==> src/rtl/pipelined_control_unit.sv <==
// LEGv8 pipelined control: ID decode, ID/EX -> EX/MEM -> MEM/WB control bundles,
// load-use stall, branch-taken flush and saturating stall/flush event counters.
module pipelined_control_unit #(
  parameter int unsigned OPCODE_W  = 11,
  parameter int unsigned REG_W     = 5,
  parameter int unsigned ZERO_REG  = 31,
  parameter int unsigned CNT_W     = 16,
  parameter int unsigned HAZARD_EN = 1
) (
  input  logic                clk,
  input  logic                rst,
  input  logic                id_valid,
  input  logic [OPCODE_W-1:0] id_opcode,
  input  logic [REG_W-1:0]    id_rs1,
  input  logic [REG_W-1:0]    id_rs2,
  input  logic [REG_W-1:0]    id_rd,
  input  logic                ex_branch_taken,
  output logic                stall,
  output logic                flush_if_id,
  output logic                id_illegal,
  output logic                ex_alusrc,
  output logic                ex_branch,
  output logic                ex_memread,
  output logic                ex_memwrite,
  output logic                ex_regwrite,
  output logic                ex_memtoreg,
  output logic [1:0]          ex_aluop,
  output logic [REG_W-1:0]    ex_rd,
  output logic                mem_memread,
  output logic                mem_memwrite,
  output logic                mem_regwrite,
  output logic                mem_memtoreg,
  output logic [REG_W-1:0]    mem_rd,
  output logic                wb_regwrite,
  output logic                wb_memtoreg,
  output logic [REG_W-1:0]    wb_rd,
  output logic [CNT_W-1:0]    stall_count,
  output logic [CNT_W-1:0]    flush_count
);

  typedef struct packed {
    logic       alusrc;
    logic       memtoreg;
    logic       regwrite;
    logic       memread;
    logic       memwrite;
    logic       branch;
    logic [1:0] aluop;
  } ctrl_t;

  localparam logic [REG_W-1:0] ZR     = REG_W'(ZERO_REG);
  localparam logic             HAZ_ON = (HAZARD_EN != 0);

  ctrl_t            dec;
  logic             known, rs1_used, rs2_used;
  logic             eff_taken, hazard, bubble;

  ctrl_t            idex_q, idex_d;
  logic [REG_W-1:0] idex_rd_q, idex_rd_d;
  logic             exmem_memread_q, exmem_memwrite_q, exmem_regwrite_q, exmem_memtoreg_q;
  logic [REG_W-1:0] exmem_rd_q;
  logic             memwb_regwrite_q, memwb_memtoreg_q;
  logic [REG_W-1:0] memwb_rd_q;
  logic [CNT_W-1:0] stall_cnt_q, stall_cnt_d, flush_cnt_q, flush_cnt_d;

  always_comb begin
    dec      = '0;
    known    = 1'b1;
    rs1_used = 1'b0;
    rs2_used = 1'b0;
    casez (id_opcode[10:0])
      11'b10001011000, 11'b11001011000, 11'b10001010000, 11'b10101010000: begin
        dec      = '{1'b0, 1'b0, 1'b1, 1'b0, 1'b0, 1'b0, 2'b10};
        rs1_used = 1'b1;
        rs2_used = 1'b1;
      end
      11'b1001000100?: begin
        dec      = '{1'b1, 1'b0, 1'b1, 1'b0, 1'b0, 1'b0, 2'b11};
        rs1_used = 1'b1;
      end
      11'b11111000010: begin
        dec      = '{1'b1, 1'b1, 1'b1, 1'b1, 1'b0, 1'b0, 2'b00};
        rs1_used = 1'b1;
      end
      11'b11111000000: begin
        dec      = '{1'b1, 1'b0, 1'b0, 1'b0, 1'b1, 1'b0, 2'b00};
        rs1_used = 1'b1;
        rs2_used = 1'b1;
      end
      11'b10110100???: begin
        dec      = '{1'b0, 1'b0, 1'b0, 1'b0, 1'b0, 1'b1, 2'b01};
        rs2_used = 1'b1;
      end
      default: known = 1'b0;
    endcase
  end

  // A taken branch in EX squashes whatever sits in ID, so it overrides any stall.
  always_comb begin
    id_illegal  = id_valid & ~known;
    eff_taken   = ex_branch_taken & idex_q.branch;
    hazard      = HAZ_ON & id_valid & idex_q.memread & (idex_rd_q != ZR) &
                  ((rs1_used & (id_rs1 == idex_rd_q)) | (rs2_used & (id_rs2 == idex_rd_q)));
    stall       = hazard & ~eff_taken;
    flush_if_id = eff_taken;
    bubble      = rst | eff_taken | stall | ~id_valid | id_illegal;
    idex_d      = bubble ? '0 : dec;
    idex_rd_d   = bubble ? '0 : id_rd;
    stall_cnt_d = (stall && (stall_cnt_q != '1)) ? stall_cnt_q + 1'b1 : stall_cnt_q;
    flush_cnt_d = (eff_taken && (flush_cnt_q != '1)) ? flush_cnt_q + 1'b1 : flush_cnt_q;
  end

  always_ff @(posedge clk) begin
    if (rst) begin
      idex_q           <= '0;
      idex_rd_q        <= '0;
      exmem_memread_q  <= 1'b0;
      exmem_memwrite_q <= 1'b0;
      exmem_regwrite_q <= 1'b0;
      exmem_memtoreg_q <= 1'b0;
      exmem_rd_q       <= '0;
      memwb_regwrite_q <= 1'b0;
      memwb_memtoreg_q <= 1'b0;
      memwb_rd_q       <= '0;
      stall_cnt_q      <= '0;
      flush_cnt_q      <= '0;
    end else begin
      idex_q           <= idex_d;
      idex_rd_q        <= idex_rd_d;
      exmem_memread_q  <= idex_q.memread;
      exmem_memwrite_q <= idex_q.memwrite;
      exmem_regwrite_q <= idex_q.regwrite;
      exmem_memtoreg_q <= idex_q.memtoreg;
      exmem_rd_q       <= idex_rd_q;
      memwb_regwrite_q <= exmem_regwrite_q;
      memwb_memtoreg_q <= exmem_memtoreg_q;
      memwb_rd_q       <= exmem_rd_q;
      stall_cnt_q      <= stall_cnt_d;
      flush_cnt_q      <= flush_cnt_d;
    end
  end

  assign ex_alusrc    = idex_q.alusrc;
  assign ex_branch    = idex_q.branch;
  assign ex_memread   = idex_q.memread;
  assign ex_memwrite  = idex_q.memwrite;
  assign ex_regwrite  = idex_q.regwrite;
  assign ex_memtoreg  = idex_q.memtoreg;
  assign ex_aluop     = idex_q.aluop;
  assign ex_rd        = idex_rd_q;
  assign mem_memread  = exmem_memread_q;
  assign mem_memwrite = exmem_memwrite_q;
  assign mem_regwrite = exmem_regwrite_q;
  assign mem_memtoreg = exmem_memtoreg_q;
  assign mem_rd       = exmem_rd_q;
  assign wb_regwrite  = memwb_regwrite_q;
  assign wb_memtoreg  = memwb_memtoreg_q;
  assign wb_rd        = memwb_rd_q;
  assign stall_count  = stall_cnt_q;
  assign flush_count  = flush_cnt_q;

endmodule

==> config.mk <==
export PLATFORM = ihp-sg13g2
export DESIGN_NAME = pipelined_control_unit
export DESIGN_NICKNAME = d
export VERILOG_FILES = /design/src/rtl/pipelined_control_unit.sv
export SDC_FILE = /design/constraint.sdc
export NUM_CORES = 1
export LEC_CHECK = 0
export BUFFER_PORTS_ARGS = -buffer_cell sg13g2_buf_2
export CAP_MARGIN = 40
export CORE_UTILIZATION = 56
export CTS_CLUSTER_SIZE = 7
export DETAILED_ROUTE_END_ITERATION = 8
export PLACE_DENSITY = 0.87
export SLEW_MARGIN = 20
export SYNTH_ARGS = -nofsm -noshare
export SYNTH_HDL_FRONTEND = slang
export SYNTH_SLANG_ARGS = --single-unit
==> constraint.sdc <==
create_clock -name clk -period 2.2 [get_ports clk]
set_input_delay 0.22 -clock clk [delete_from_list [all_inputs] [get_ports clk]]
set_output_delay 0.22 -clock clk [all_outputs]
set_load 0.02 [all_outputs]
==> ihp-sg13g2_excerpts/config.mk <==
# Excerpt of ihp-sg13g2/config.mk
# The design's config.mk overrides what is set with ?=.
export DONT_USE_CELLS += \
sg13g2_lgcp_1 \
sg13g2_sighold \
sg13g2_slgcp_1 \
sg13g2_dfrbp_2
export IO_PLACER_V ?= Metal2
export IO_PLACER_H ?= Metal3
export MIN_ROUTING_LAYER    ?= Metal2
export MAX_ROUTING_LAYER    ?= Metal5
==> ihp-sg13g2_excerpts/tech.lef <==
# Excerpt of ihp-sg13g2/lef/sg13g2_tech.lef
LAYER Metal2
  TYPE ROUTING ;
  DIRECTION VERTICAL ;
  PITCH 0.48 ;
  WIDTH 0.20 ;
END Metal2
LAYER Metal3
  TYPE ROUTING ;
  DIRECTION HORIZONTAL ;
  PITCH 0.42 ;
  WIDTH 0.20 ;
END Metal3
LAYER Metal4
  TYPE ROUTING ;
  DIRECTION VERTICAL ;
  PITCH 0.48 ;
  WIDTH 0.20 ;
END Metal4
LAYER Metal5
  TYPE ROUTING ;
  DIRECTION HORIZONTAL ;
  PITCH 0.42 ;
  WIDTH 0.20 ;
END Metal5
# Excerpt of ihp-sg13g2/lef/sg13g2_stdcell.lef
SITE CoreSite
  CLASS CORE ;
  SIZE 0.48 BY 3.78 ;
END CoreSite
==> ihp-sg13g2_excerpts/setRC.tcl <==
# Excerpt of ihp-sg13g2/setRC.tcl
# Resistance in kohm and capacitance in pF, per um of wire. Final timing uses extracted values instead.
set_layer_rc -layer Metal2 -resistance 2.53519E-03 -capacitance 1.69121E-04
set_layer_rc -layer Metal3 -resistance 1.54329E-03 -capacitance 1.82832E-04
set_layer_rc -layer Metal4 -resistance 6.31424E-04 -capacitance 1.66454E-04
set_layer_rc -layer Metal5 -resistance 6.84051E-04 -capacitance 8.57431E-05
set_wire_rc -signal -resistance 2.07259E-03 -capacitance 1.73072E-04
set_wire_rc -clock -resistance 2.48603E-03 -capacitance 1.44812E-04
==> ihp-sg13g2_excerpts/cells.lib <==
/* An excerpt, not the whole library; the values are those that the flow read. It holds, for a
   selection of cell families, the type with the most total area after synthesis. It also covers
   part of the worst setup path after layout. Some of that path's arcs have their delay table, with
   only the index points near the path's slews and loads. Where several tables fit an arc's edges,
   the slowest sets its delay; tables that set no delay on this path are left out. The other tables
   are samples, cut to their first index points. Everything else is left out. */
/* ihp-sg13g2/lib/sg13g2_stdcell_typ_1p20V_25C.lib */
library (sg13g2_stdcell_typ_1p20V_25C) {
  delay_model : table_lookup;
  capacitive_load_unit (1,pf);
  leakage_power_unit : "1pW";
  time_unit : "1ns";
  voltage_unit : "1V";
  input_threshold_pct_fall : 50;
  input_threshold_pct_rise : 50;
  nom_temperature : 25;
  nom_voltage : 1.2;
  output_threshold_pct_fall : 50;
  output_threshold_pct_rise : 50;
  slew_lower_threshold_pct_fall : 20;
  slew_lower_threshold_pct_rise : 20;
  slew_upper_threshold_pct_fall : 80;
  slew_upper_threshold_pct_rise : 80;
  operating_conditions (sg13g2_stdcell_typ_1p20V_25C) {
    process : 1;
    temperature : 25;
    voltage : 1.2;
  }
  lu_table_template (TIMING_DELAY_7x7ds1) {
    variable_1 : input_net_transition;
    variable_2 : total_output_net_capacitance;
  }
  power_lut_template (passive_POWER_7x1ds1) {
    variable_1 : input_transition_time;
  }
  cell (sg13g2_a21oi_1) {
    area : 9.072;
    cell_leakage_power : 114.477;
    pin (Y) {
      direction : "output";
      function : "!((A1*A2)+B1)";
      max_capacitance : 0.3;
    }
    pin (A1) {
      direction : "input";
      capacitance : 0.00301392;
      rise_capacitance : 0.00298592;
      fall_capacitance : 0.00304192;
    }
    pin (A2) {
      direction : "input";
      capacitance : 0.00304949;
      rise_capacitance : 0.00309582;
      fall_capacitance : 0.00300316;
    }
    pin (B1) {
      direction : "input";
      capacitance : 0.00287829;
      rise_capacitance : 0.0029488;
      fall_capacitance : 0.00280779;
    }
  }
  cell (sg13g2_and4_1) {
    area : 14.5152;
    pin (X) {
      direction : "output";
      function : "(A*B*C*D)";
      max_capacitance : 0.3;
      timing () {
        related_pin : "A";
        timing_sense : positive_unate;
        timing_type : combinational;
        cell_rise (TIMING_DELAY_7x7ds1) {
          index_1 ("0.0186, 0.0966, 0.174");
          index_2 ("0.001, 0.0234");
          values ( \
            "0.113783, 0.19665", \
            "0.14386, 0.227413", \
            "0.168425, 0.252895" \
          );
        }
      }
    }
    pin (A) {
      direction : "input";
      capacitance : 0.00236977;
      rise_capacitance : 0.0023564;
      fall_capacitance : 0.00238314;
    }
    pin (B) {
      direction : "input";
      capacitance : 0.00249579;
      rise_capacitance : 0.00253026;
      fall_capacitance : 0.00246131;
    }
    pin (C) {
      direction : "input";
      capacitance : 0.00249119;
      rise_capacitance : 0.00253497;
      fall_capacitance : 0.00244741;
    }
    pin (D) {
      direction : "input";
      capacitance : 0.00249915;
      rise_capacitance : 0.00255237;
      fall_capacitance : 0.00244592;
    }
  }
  cell (sg13g2_buf_1) {
    area : 7.2576;
    pin (X) {
      direction : "output";
      function : "A";
      max_capacitance : 0.3;
      timing () {
        related_pin : "A";
        timing_sense : positive_unate;
        timing_type : combinational;
        cell_fall (TIMING_DELAY_7x7ds1) {
          index_1 ("0.3294, 0.6408");
          index_2 ("0.001, 0.0234");
          values ( \
            "0.132725, 0.194589", \
            "0.16867, 0.237272" \
          );
        }
      }
    }
    pin (A) {
      direction : "input";
      capacitance : 0.00226339;
      rise_capacitance : 0.00229273;
      fall_capacitance : 0.00223405;
    }
  }
  cell (sg13g2_dfrbpq_1) {
    area : 48.9888;
    cell_leakage_power : 510.516;
    pin (Q) {
      direction : "output";
      function : "IQ";
      max_capacitance : 0.3;
      timing () {
        related_pin : "CLK";
        timing_sense : non_unate;
        timing_type : rising_edge;
        cell_rise (TIMING_DELAY_7x7ds1) {
          index_1 ("0.0186, 0.0966");
          index_2 ("0.001, 0.0234, 0.039");
          values ( \
            "0.156312, 0.221556, 0.264872", \
            "0.193883, 0.259702, 0.303134" \
          );
        }
      }
    }
    pin (CLK) {
      direction : "input";
      capacitance : 0.00276968;
      rise_capacitance : 0.00296935;
      fall_capacitance : 0.00253673;
      internal_power () {
        rise_power (passive_POWER_7x1ds1) {
          index_1 ("0.0186, 0.0966");
          values ( \
            "0.0110468, 0.0106605" \
          );
        }
      }
    }
    pin (D) {
      direction : "input";
      capacitance : 0.00141962;
      rise_capacitance : 0.00140953;
      fall_capacitance : 0.00142972;
    }
    pin (RESET_B) {
      direction : "input";
      capacitance : 0.00508666;
      rise_capacitance : 0.00509659;
      fall_capacitance : 0.00507838;
    }
    ff (IQ,IQN) {
      clear : "RESET_B'";
      clocked_on : "CLK";
      next_state : "D";
    }
  }
  cell (sg13g2_mux2_1) {
    area : 18.144;
    pin (X) {
      direction : "output";
      function : "(!S*A0)+(S*A1)";
      max_capacitance : 0.3;
      timing () {
        related_pin : "S";
        timing_sense : negative_unate;
        timing_type : combinational;
        when : "(A0 * !A1)";
        cell_rise (TIMING_DELAY_7x7ds1) {
          index_1 ("0.0186, 0.0966, 0.174");
          index_2 ("0.001, 0.0234");
          values ( \
            "0.115562, 0.184804", \
            "0.148863, 0.218209", \
            "0.169573, 0.238893" \
          );
        }
      }
    }
    pin (A0) {
      direction : "input";
      capacitance : 0.00278055;
      rise_capacitance : 0.00282301;
      fall_capacitance : 0.00273808;
    }
    pin (A1) {
      direction : "input";
      capacitance : 0.00288461;
      rise_capacitance : 0.0029269;
      fall_capacitance : 0.00284232;
    }
    pin (S) {
      direction : "input";
      capacitance : 0.00505031;
      rise_capacitance : 0.00509659;
      fall_capacitance : 0.00500403;
    }
  }
  cell (sg13g2_nand4_1) {
    area : 10.8864;
    cell_leakage_power : 91.5718;
    pin (Y) {
      direction : "output";
      function : "!(A*B*C*D)";
      max_capacitance : 0.3;
      timing () {
        related_pin : "C";
        timing_sense : negative_unate;
        timing_type : combinational;
        cell_fall (TIMING_DELAY_7x7ds1) {
          index_1 ("0.174, 0.3294, 0.6408");
          index_2 ("0.0234, 0.039");
          values ( \
            "0.31317, 0.436788", \
            "0.359991, 0.487556", \
            "0.43981, 0.57861" \
          );
        }
      }
    }
    pin (A) {
      direction : "input";
      capacitance : 0.00287103;
      rise_capacitance : 0.00290247;
      fall_capacitance : 0.00283958;
    }
    pin (B) {
      direction : "input";
      capacitance : 0.00301034;
      rise_capacitance : 0.00310698;
      fall_capacitance : 0.00291369;
    }
    pin (C) {
      direction : "input";
      capacitance : 0.00302907;
      rise_capacitance : 0.00313842;
      fall_capacitance : 0.00291972;
    }
    pin (D) {
      direction : "input";
      capacitance : 0.00299934;
      rise_capacitance : 0.00312127;
      fall_capacitance : 0.00287742;
    }
  }
  cell (sg13g2_nor2_1) {
    area : 7.2576;
    cell_leakage_power : 82.9235;
    pin (Y) {
      direction : "output";
      function : "!(A+B)";
      max_capacitance : 0.3;
    }
    pin (A) {
      direction : "input";
      capacitance : 0.00304068;
      rise_capacitance : 0.00301218;
      fall_capacitance : 0.00306918;
    }
    pin (B) {
      direction : "input";
      capacitance : 0.00291906;
      rise_capacitance : 0.00299277;
      fall_capacitance : 0.00284534;
    }
  }
  cell (sg13g2_nor3_2) {
    area : 16.3296;
    pin (Y) {
      direction : "output";
      function : "!(A+B+C)";
      max_capacitance : 0.6;
      timing () {
        related_pin : "C";
        timing_sense : negative_unate;
        timing_type : combinational;
        cell_fall (TIMING_DELAY_7x7ds1) {
          index_1 ("0.0186, 0.0966");
          index_2 ("0.001, 0.0468");
          values ( \
            "0.0219158, 0.0750388", \
            "0.0433905, 0.121461" \
          );
        }
      }
    }
    pin (A) {
      direction : "input";
      capacitance : 0.00575969;
      rise_capacitance : 0.00569391;
      fall_capacitance : 0.00582547;
    }
    pin (B) {
      direction : "input";
      capacitance : 0.0057518;
      rise_capacitance : 0.00575015;
      fall_capacitance : 0.00575344;
    }
    pin (C) {
      direction : "input";
      capacitance : 0.00557185;
      rise_capacitance : 0.00574315;
      fall_capacitance : 0.00540054;
    }
  }
  cell (sg13g2_xor2_1) {
    area : 14.5152;
    cell_leakage_power : 184.817;
    pin (X) {
      direction : "output";
      function : "(A^B)";
      max_capacitance : 0.3;
    }
    pin (A) {
      direction : "input";
      capacitance : 0.00574527;
      rise_capacitance : 0.00581365;
      fall_capacitance : 0.00567688;
    }
    pin (B) {
      direction : "input";
      capacitance : 0.00513561;
      rise_capacitance : 0.00521677;
      fall_capacitance : 0.00505445;
    }
  }
}
# Word level (Yosys, flattened, before mapping)

Cells that the tools add are included.

Memory bits (read-only): 0
Memories: 0
Output and inout bits: 64
Input bits: 30
Register bits after elaboration: 61
Memory bits (writable): 0
Latch bits: 0
Word-level logic and storage cells: 60

Reduce and logical (&&, ||, !) cells: 7
$lt $le $gt $ge: 0
Equal/unequal tests: 13
Bitwise operators: 16
Div/mod/pow operators: 0
Multiply operators: 0
Mux-type cells: 4
Add/sub/neg operators: 2
Shifts and indexed selects: 0

Operator list:

| operator                                      | count |
|---|---|
| == test 11 bit, second input constant         | 6 |
| case mux 8 bit (5 select lines)               | 1 |
| adder 16 x 1 -> 16 bit, second input constant | 2 |
| != test 16 bit, second input constant         | 2 |
| == test 10 bit, second input constant         | 1 |
| == test 5 bit                                 | 2 |
| AND 1 bit                                     | 8 |
| == test 8 bit, second input constant          | 1 |
| OR reduction 8 bit                            | 1 |
| OR reduction 7 bit                            | 1 |
| OR reduction 6 bit                            | 1 |
| != test 5 bit, second input constant          | 1 |
| bitwise OR 1 bit                              | 5 |
| OR reduction 4 bit                            | 1 |
| two-way mux 1 bit                             | 3 |
| NOT 1 bit                                     | 3 |
| logical AND 1 bit                             | 2 |
| OR reduction 2 bit                            | 1 |

# Longest topological paths before layout

Word-level depth: 11
Gate-level depth with buffers: 10

# Worst setup path after synthesis

Ideal clock, no wire load.

Kind: input to output
Start point: in id_opcode[4]
End point: out stall
Stages: 9
Data arrival time: 1.273 ns
Path slack: 0.707 ns
Path buffers: 3
Data required time: 1.980 ns
Cells stage by stage: nand3b_1 > nor4_2 > a22oi_1 > nand3b_1 > and3_1 > buf_4 > buf_8 > buf_4 > nor2_1

Longest elaborated chain between the ends: 7
Elaborated cells between the ends (all ways): 17
Those cells by class: eq/ne (8); mux (2); bitwise (5); reduce/logical (2)

RTL lines:

| element                                                                   | RTL line | source |
|---|---|---|
| start: declaration                                                        | 13       | `input logic [OPCODE_W-1:0] id_opcode,` |
| == test 11 bit (tied with other cells)                                    | 71       | `casez (id_opcode[10:0])` |
| OR reduction 7 bit (no line) / OR reduction 6 bit (equally long branches) | --       |  |
| two-way mux 1 bit                                                         | 71       |  |
| AND 1 bit                                                                 | 103      | `((rs1_used & (id_rs1 == idex_rd_q)) \| (rs2_used & (id_rs2 == idex_rd_q)));` |
| bitwise OR 1 bit *                                                        | 103      |  |
| AND 1 bit *                                                               | 102      | `hazard = HAZ_ON & id_valid & idex_q.memread & (idex_rd_q != ZR) &` |
| AND 1 bit *                                                               | 104      | `stall = hazard & ~eff_taken;` |
| end: declaration                                                          | 18       | `output logic stall,` |

Mark *: on every way between the ends. The rest lies on a longest branch, timed or not.

# Worst setup path after layout

Start point: reg stall_cnt_q[0] (netlist: stall_count[0])
End point: reg stall_cnt_q[10] (netlist: stall_count[10])

Longest elaborated chain between the ends: 2
Elaborated cells between the ends (all ways): 3
Those cells by class: add/sub (1); eq/ne (1); reduce/logical (1)

RTL lines:

| element                                                        | RTL line | source |
|---|---|---|
| start: declaration                                             | 64       | `logic [CNT_W-1:0] stall_cnt_q, stall_cnt_d, flush_cnt_q, flush_cnt_d;` |
| start signal: assignment                                       | 138      | `stall_cnt_q <= stall_cnt_d;` |
| branches (longest 2 deep; another with adder 16 x 1 -> 16 bit) | --       |  |

Parallel ways; which one is timed is not known.
A chain may end at the register's enable or synchronous reset.

# Cells and area after synthesis, for the excerpt's cell types

Cells by type:

| cell type        | count | area of all instances (um^2) |
|---|---|---|
| dfrbpq_1         | 59    | 2890.3 |
| xor2_1           | 22    | 319.3 |
| nor2_1           | 39    | 283.0 |
| nand4_1          | 17    | 185.1 |
| a21oi_1          | 18    | 163.3 |
| and4_1           | 5     | 72.6 |
| buf_1            | 8     | 58.1 |
| mux2_1           | 3     | 54.4 |
| nor3_2           | 2     | 32.7 |
| other types (21) | 125   | 1206.5 |
| all cells        | 298   | 5265.3 |

# Slew, load and delay along the final worst setup path

Extracted parasitics: loads include the wires, and delays are computed at the effective capacitance, not at the whole load.

Kind: register to register
Clock arrival at the launching flip-flop: 0.3190 ns

Arc by arc:

| cell type | pins     | edges        | input wire delay (ns) | input transition (ns) | fanout | load capacitance (pF) | arc delay (ns) | output arrival (ns) |
|---|---|---|---|---|---|---|---|---|
| dfrbpq_1  | CLK -> Q | rise -> rise | 0.0000                | 0.0305                | 7      | 0.0322                | 0.2516         | 0.5706 |
| and4_1    | A -> X   | rise -> rise | 0.0004                | 0.1359                | 4      | 0.0177                | 0.2187         | 0.7896 |
| nand4_1   | D -> Y   | rise -> fall | 0.0002                | 0.0954                | 2      | 0.0089                | 0.1726         | 0.9625 |
| nor2_1    | A -> Y   | fall -> rise | 0.0001                | 0.1372                | 5      | 0.0214                | 0.2054         | 1.1679 |
| nand4_1   | C -> Y   | rise -> fall | 0.0002                | 0.1991                | 7      | 0.0282                | 0.3589         | 1.5271 |
| buf_1     | A -> X   | fall -> fall | 0.0005                | 0.3352                | 3      | 0.0112                | 0.1615         | 1.6891 |
| nand4_1   | C -> Y   | fall -> rise | 0.0001                | 0.0514                | 3      | 0.0154                | 0.0914         | 1.7806 |
| nor3_2    | C -> Y   | rise -> fall | 0.0001                | 0.0899                | 1      | 0.0088                | 0.0545         | 1.8352 |
| mux2_1    | S -> X   | fall -> rise | 0.0001                | 0.0472                | 1      | 0.0050                | 0.1401         | 1.9754 |

Data arrival time: 1.9755 ns
Data required time: 2.3998 ns
Path slack: 0.4243 ns

==> flow_metrics.env <==
export IMPL_status="complete, but fails checks"
export IMPL_violations="max-fanout violations"
export IMPL_cp_cell_sequence="and4_1 > nand4_1 > nor2_1 > nand4_1 > buf_1 > nand4_1 > nor3_2 > mux2_1"
export IMPL_drt_initial_drc_count=113
export IMPL_firstDrtPassIters=4
export IMPL_period_share=0.807
export IMPL_syn2layout_area_growth_pct=30.9
export IMPL_avgSynthCellArea_sq_um=17.7
export IMPL_synth_top_cell_by_area="dfrbpq_1"
export IMPL_cellPowerDensity_nw_per_um2=343
export IMPL_overflow=0
export IMPL_gp_congestion=0.563
export IMPL_wl_per_cell_microns=21.4
export IMPL_antenna_left=0
export IMPL_layout_common_cells="93 x buf_2, 59 x dfrbpq_1, 59 x tiehi, 39 x nor2_1, 22 x xor2_1"
export IMPL_drv_fanout=1
export IMPL_grt_usage=0.0827
export IMPL_drt_wl_total_mm=10.1
export IMPL_n_antenna_cell=0
export IMPL_final_core_util=0.756
export IMPL_fill_cells=395
export IMPL_multi_input_area_sq_um=2120
export IMPL_setup_tns_final_ps=0
export IMPL_drive_gt1_frac=0.240
export IMPL_hp_class="input pin to flop"
export IMPL_worst_endpoint_required_ps=2400
export IMPL_critical_path_arrival_ps=1980
export IMPL_skew_ps=3.75
export IMPL_p_leak_uw=0.181
export IMPL_start_kind="flop"
export IMPL_die_area_sq_um=17400
export IMPL_cts_hold_buf=0
export IMPL_fin_nets=498
export IMPL_critPathMaxFanout=7
export IMPL_cts_root_buf="buf_4"
export IMPL_timing_hold_ws_ps=44.3
export IMPL_dr_total_vias=2419
export IMPL_crit_buf_inv=1
export IMPL_syn_area_sq_um=5270
export IMPL_grt_pass1_wl_mm=16.0
export IMPL_antenna_found_initial=0
export IMPL_drv_slew=0
export IMPL_yosysSeqAreaShare=0.549
export IMPL_fp_dieW_microns=132
export IMPL_synth_seq_cells=59
export IMPL_max_slew_worst_pin_slew_ps=335
export IMPL_end_kind="flop"
export IMPL_io_pins=94
export IMPL_crit_top_cell="nand4_1"
export IMPL_metal3_wirelength_mm=3.87
export IMPL_grt_pass1_vias=2503
export IMPL_grt_max_degree=17
export IMPL_period_minus_slack_ps=1780
export IMPL_rsz0062_at_grt="false"
export IMPL_synth_distinct_cells=30
export IMPL_numCtsBuffers=17
export IMPL_rows=25
export IMPL_fmax_mhz=563
export IMPL_seq_area_sq_um=2890
export IMPL_clk_latency_ps=320
export IMPL_final_common_cell="buf_2"
export IMPL_die_height_microns=132
export IMPL_vias_per_cell=5.14
export IMPL_critPathKind="flop to flop"
export IMPL_wl_metal2_mm=6.03
export IMPL_metal4_length_microns=166
export IMPL_synthCells=298
export IMPL_synth_area_leaders="dfrbpq_1 55%, xor2_1 6.1%, nor2_1 5.4%"
export IMPL_drcViolationCount=0
export IMPL_yosysWarnings=1
export IMPL_crit_family="simple AND/OR/NAND/NOR gates"
export IMPL_ir_drop_v=0.00341
export IMPL_finalHoldViolations=0
export IMPL_clock_sinks=59
export IMPL_slew_headroom=0.866
export IMPL_port_buffers=93
export IMPL_cts_tree="built"
export IMPL_num_tap_cells=0
export IMPL_finalSetupViolCount=0
export IMPL_hpwl_mm=8.21
export IMPL_cpPeakStageDelay_ps=360
export IMPL_clockBufferDepth=2
export IMPL_core_area_sq_um=9120
export IMPL_cts_htree_levels=4
export IMPL_start_util=0.578
export IMPL_cp_slowest_cell="nand4_1"
export IMPL_yosys_area_top_type_share=0.549
export IMPL_maxCapViolations=0
export IMPL_cts_setup_buffers=0
export IMPL_post_cts_resized=0
export IMPL_path_clk_slew_ps=30
## registers in the layout (all words and copies together) (netlist names), 2 cells and up
signal       cells
flush_count     16
stall_count     16
ex_rd            5
mem_rd           5
wb_rd            5
ex_aluop         2
## through the flow
| step | instance area [sq um] | std cells | power (uW) | worst slack [ps] |
|---|---|---|---|---|
| finish | 6890 | 471 | 2360 | 424 |
| global route | 6890 | 471 | 2440 | 250 |
| detailed placement | 6470 | 449 | 1520 | 303 |
| global placement | 6470 | 449 | 1520 | 403 |
| CTS | 6890 | 471 | 2380 | 410 |
| floorplan | 5690 | 356 | 1500 | 707 |
## path summary, 6_finish.rpt
check,from,end,slack [ps],cells after the start
max,stall_count[0],stall_count[10],420,8
min,id_rd[1],ex_rd[1],40,3
max reg2reg,stall_count[0],stall_count[10],420,8
min reg2reg,mem_rd[1],wb_rd[1],270,1
## cells in the mapped netlist
cell	n
dfrbpq_1	59
nor2_1	39
xor2_1	22
nor2b_1	19
a21oi_1	18
nand4_1	17
inv_1	16
nand3_1	16
o21ai_1	15
or3_1	12
nand2_1	10
buf_1	8
and2_1	6
and4_1	5
nor3_1	5
a22oi_1	3
buf_4	3
mux2_1	3
nand2b_1	3
nand3b_1	3
and3_1	2
buf_8	2
nor3_2	2
nor4_1	2
or4_1	2
xnor2_1	2
buf_2	1
nor4_2	1
or2_1	1
tiehi	1
## where the power goes
part           switching [uW]  internal (uW)
Sequential              0.123           1450
Combinational            38.0           23.1
Clock                     300            552
Total                     338           2030
## final cells by class
cell class,instances,area share
clock inverters,5,0.00395
inverters,16,0.0126
tie cells,59,0.0621
multi-input cells,208,0.308
flip-flops and latches,59,0.419
clock buffers,17,0.0569
repair buffers,107,0.137
## cells by family after synthesis
| family | after synthesis | synth area share |
|---|---|---|
| buffers and inverters | 30 | 0.0465 |
| xor gates and xnor gates | 24 | 0.0662 |
| DFF | 59 | 0.549 |
| other | 1 | 0.00138 |
| AOI/OAI and AO/OA | 36 | 0.0630 |
| and+or+nand+nor | 145 | 0.264 |
| muxes | 3 | 0.0103 |
## layer usage
metal | global-route usage | part of all wire | vias to the layer above
Metal1 | - | - | 1353
Metal2 | 0.227 | 0.60 | 1031
Metal3 | 0.118 | 0.38 | 35
Metal4 | 0 | 0.016 | 0
Metal5 | 0 | 0 | -
## worst reg2reg max path, delay by kind of cell, from the launching register on
| kind | cells | stage delay (ps) |
|---|---|---|
| DFF | 1 | 250 |
| muxes | 1 | 140 |
| and+or+nand+nor | 6 | 1100 |
| buffers and inverters | 1 | 160 |
Power figures use the tool's default switching activity.
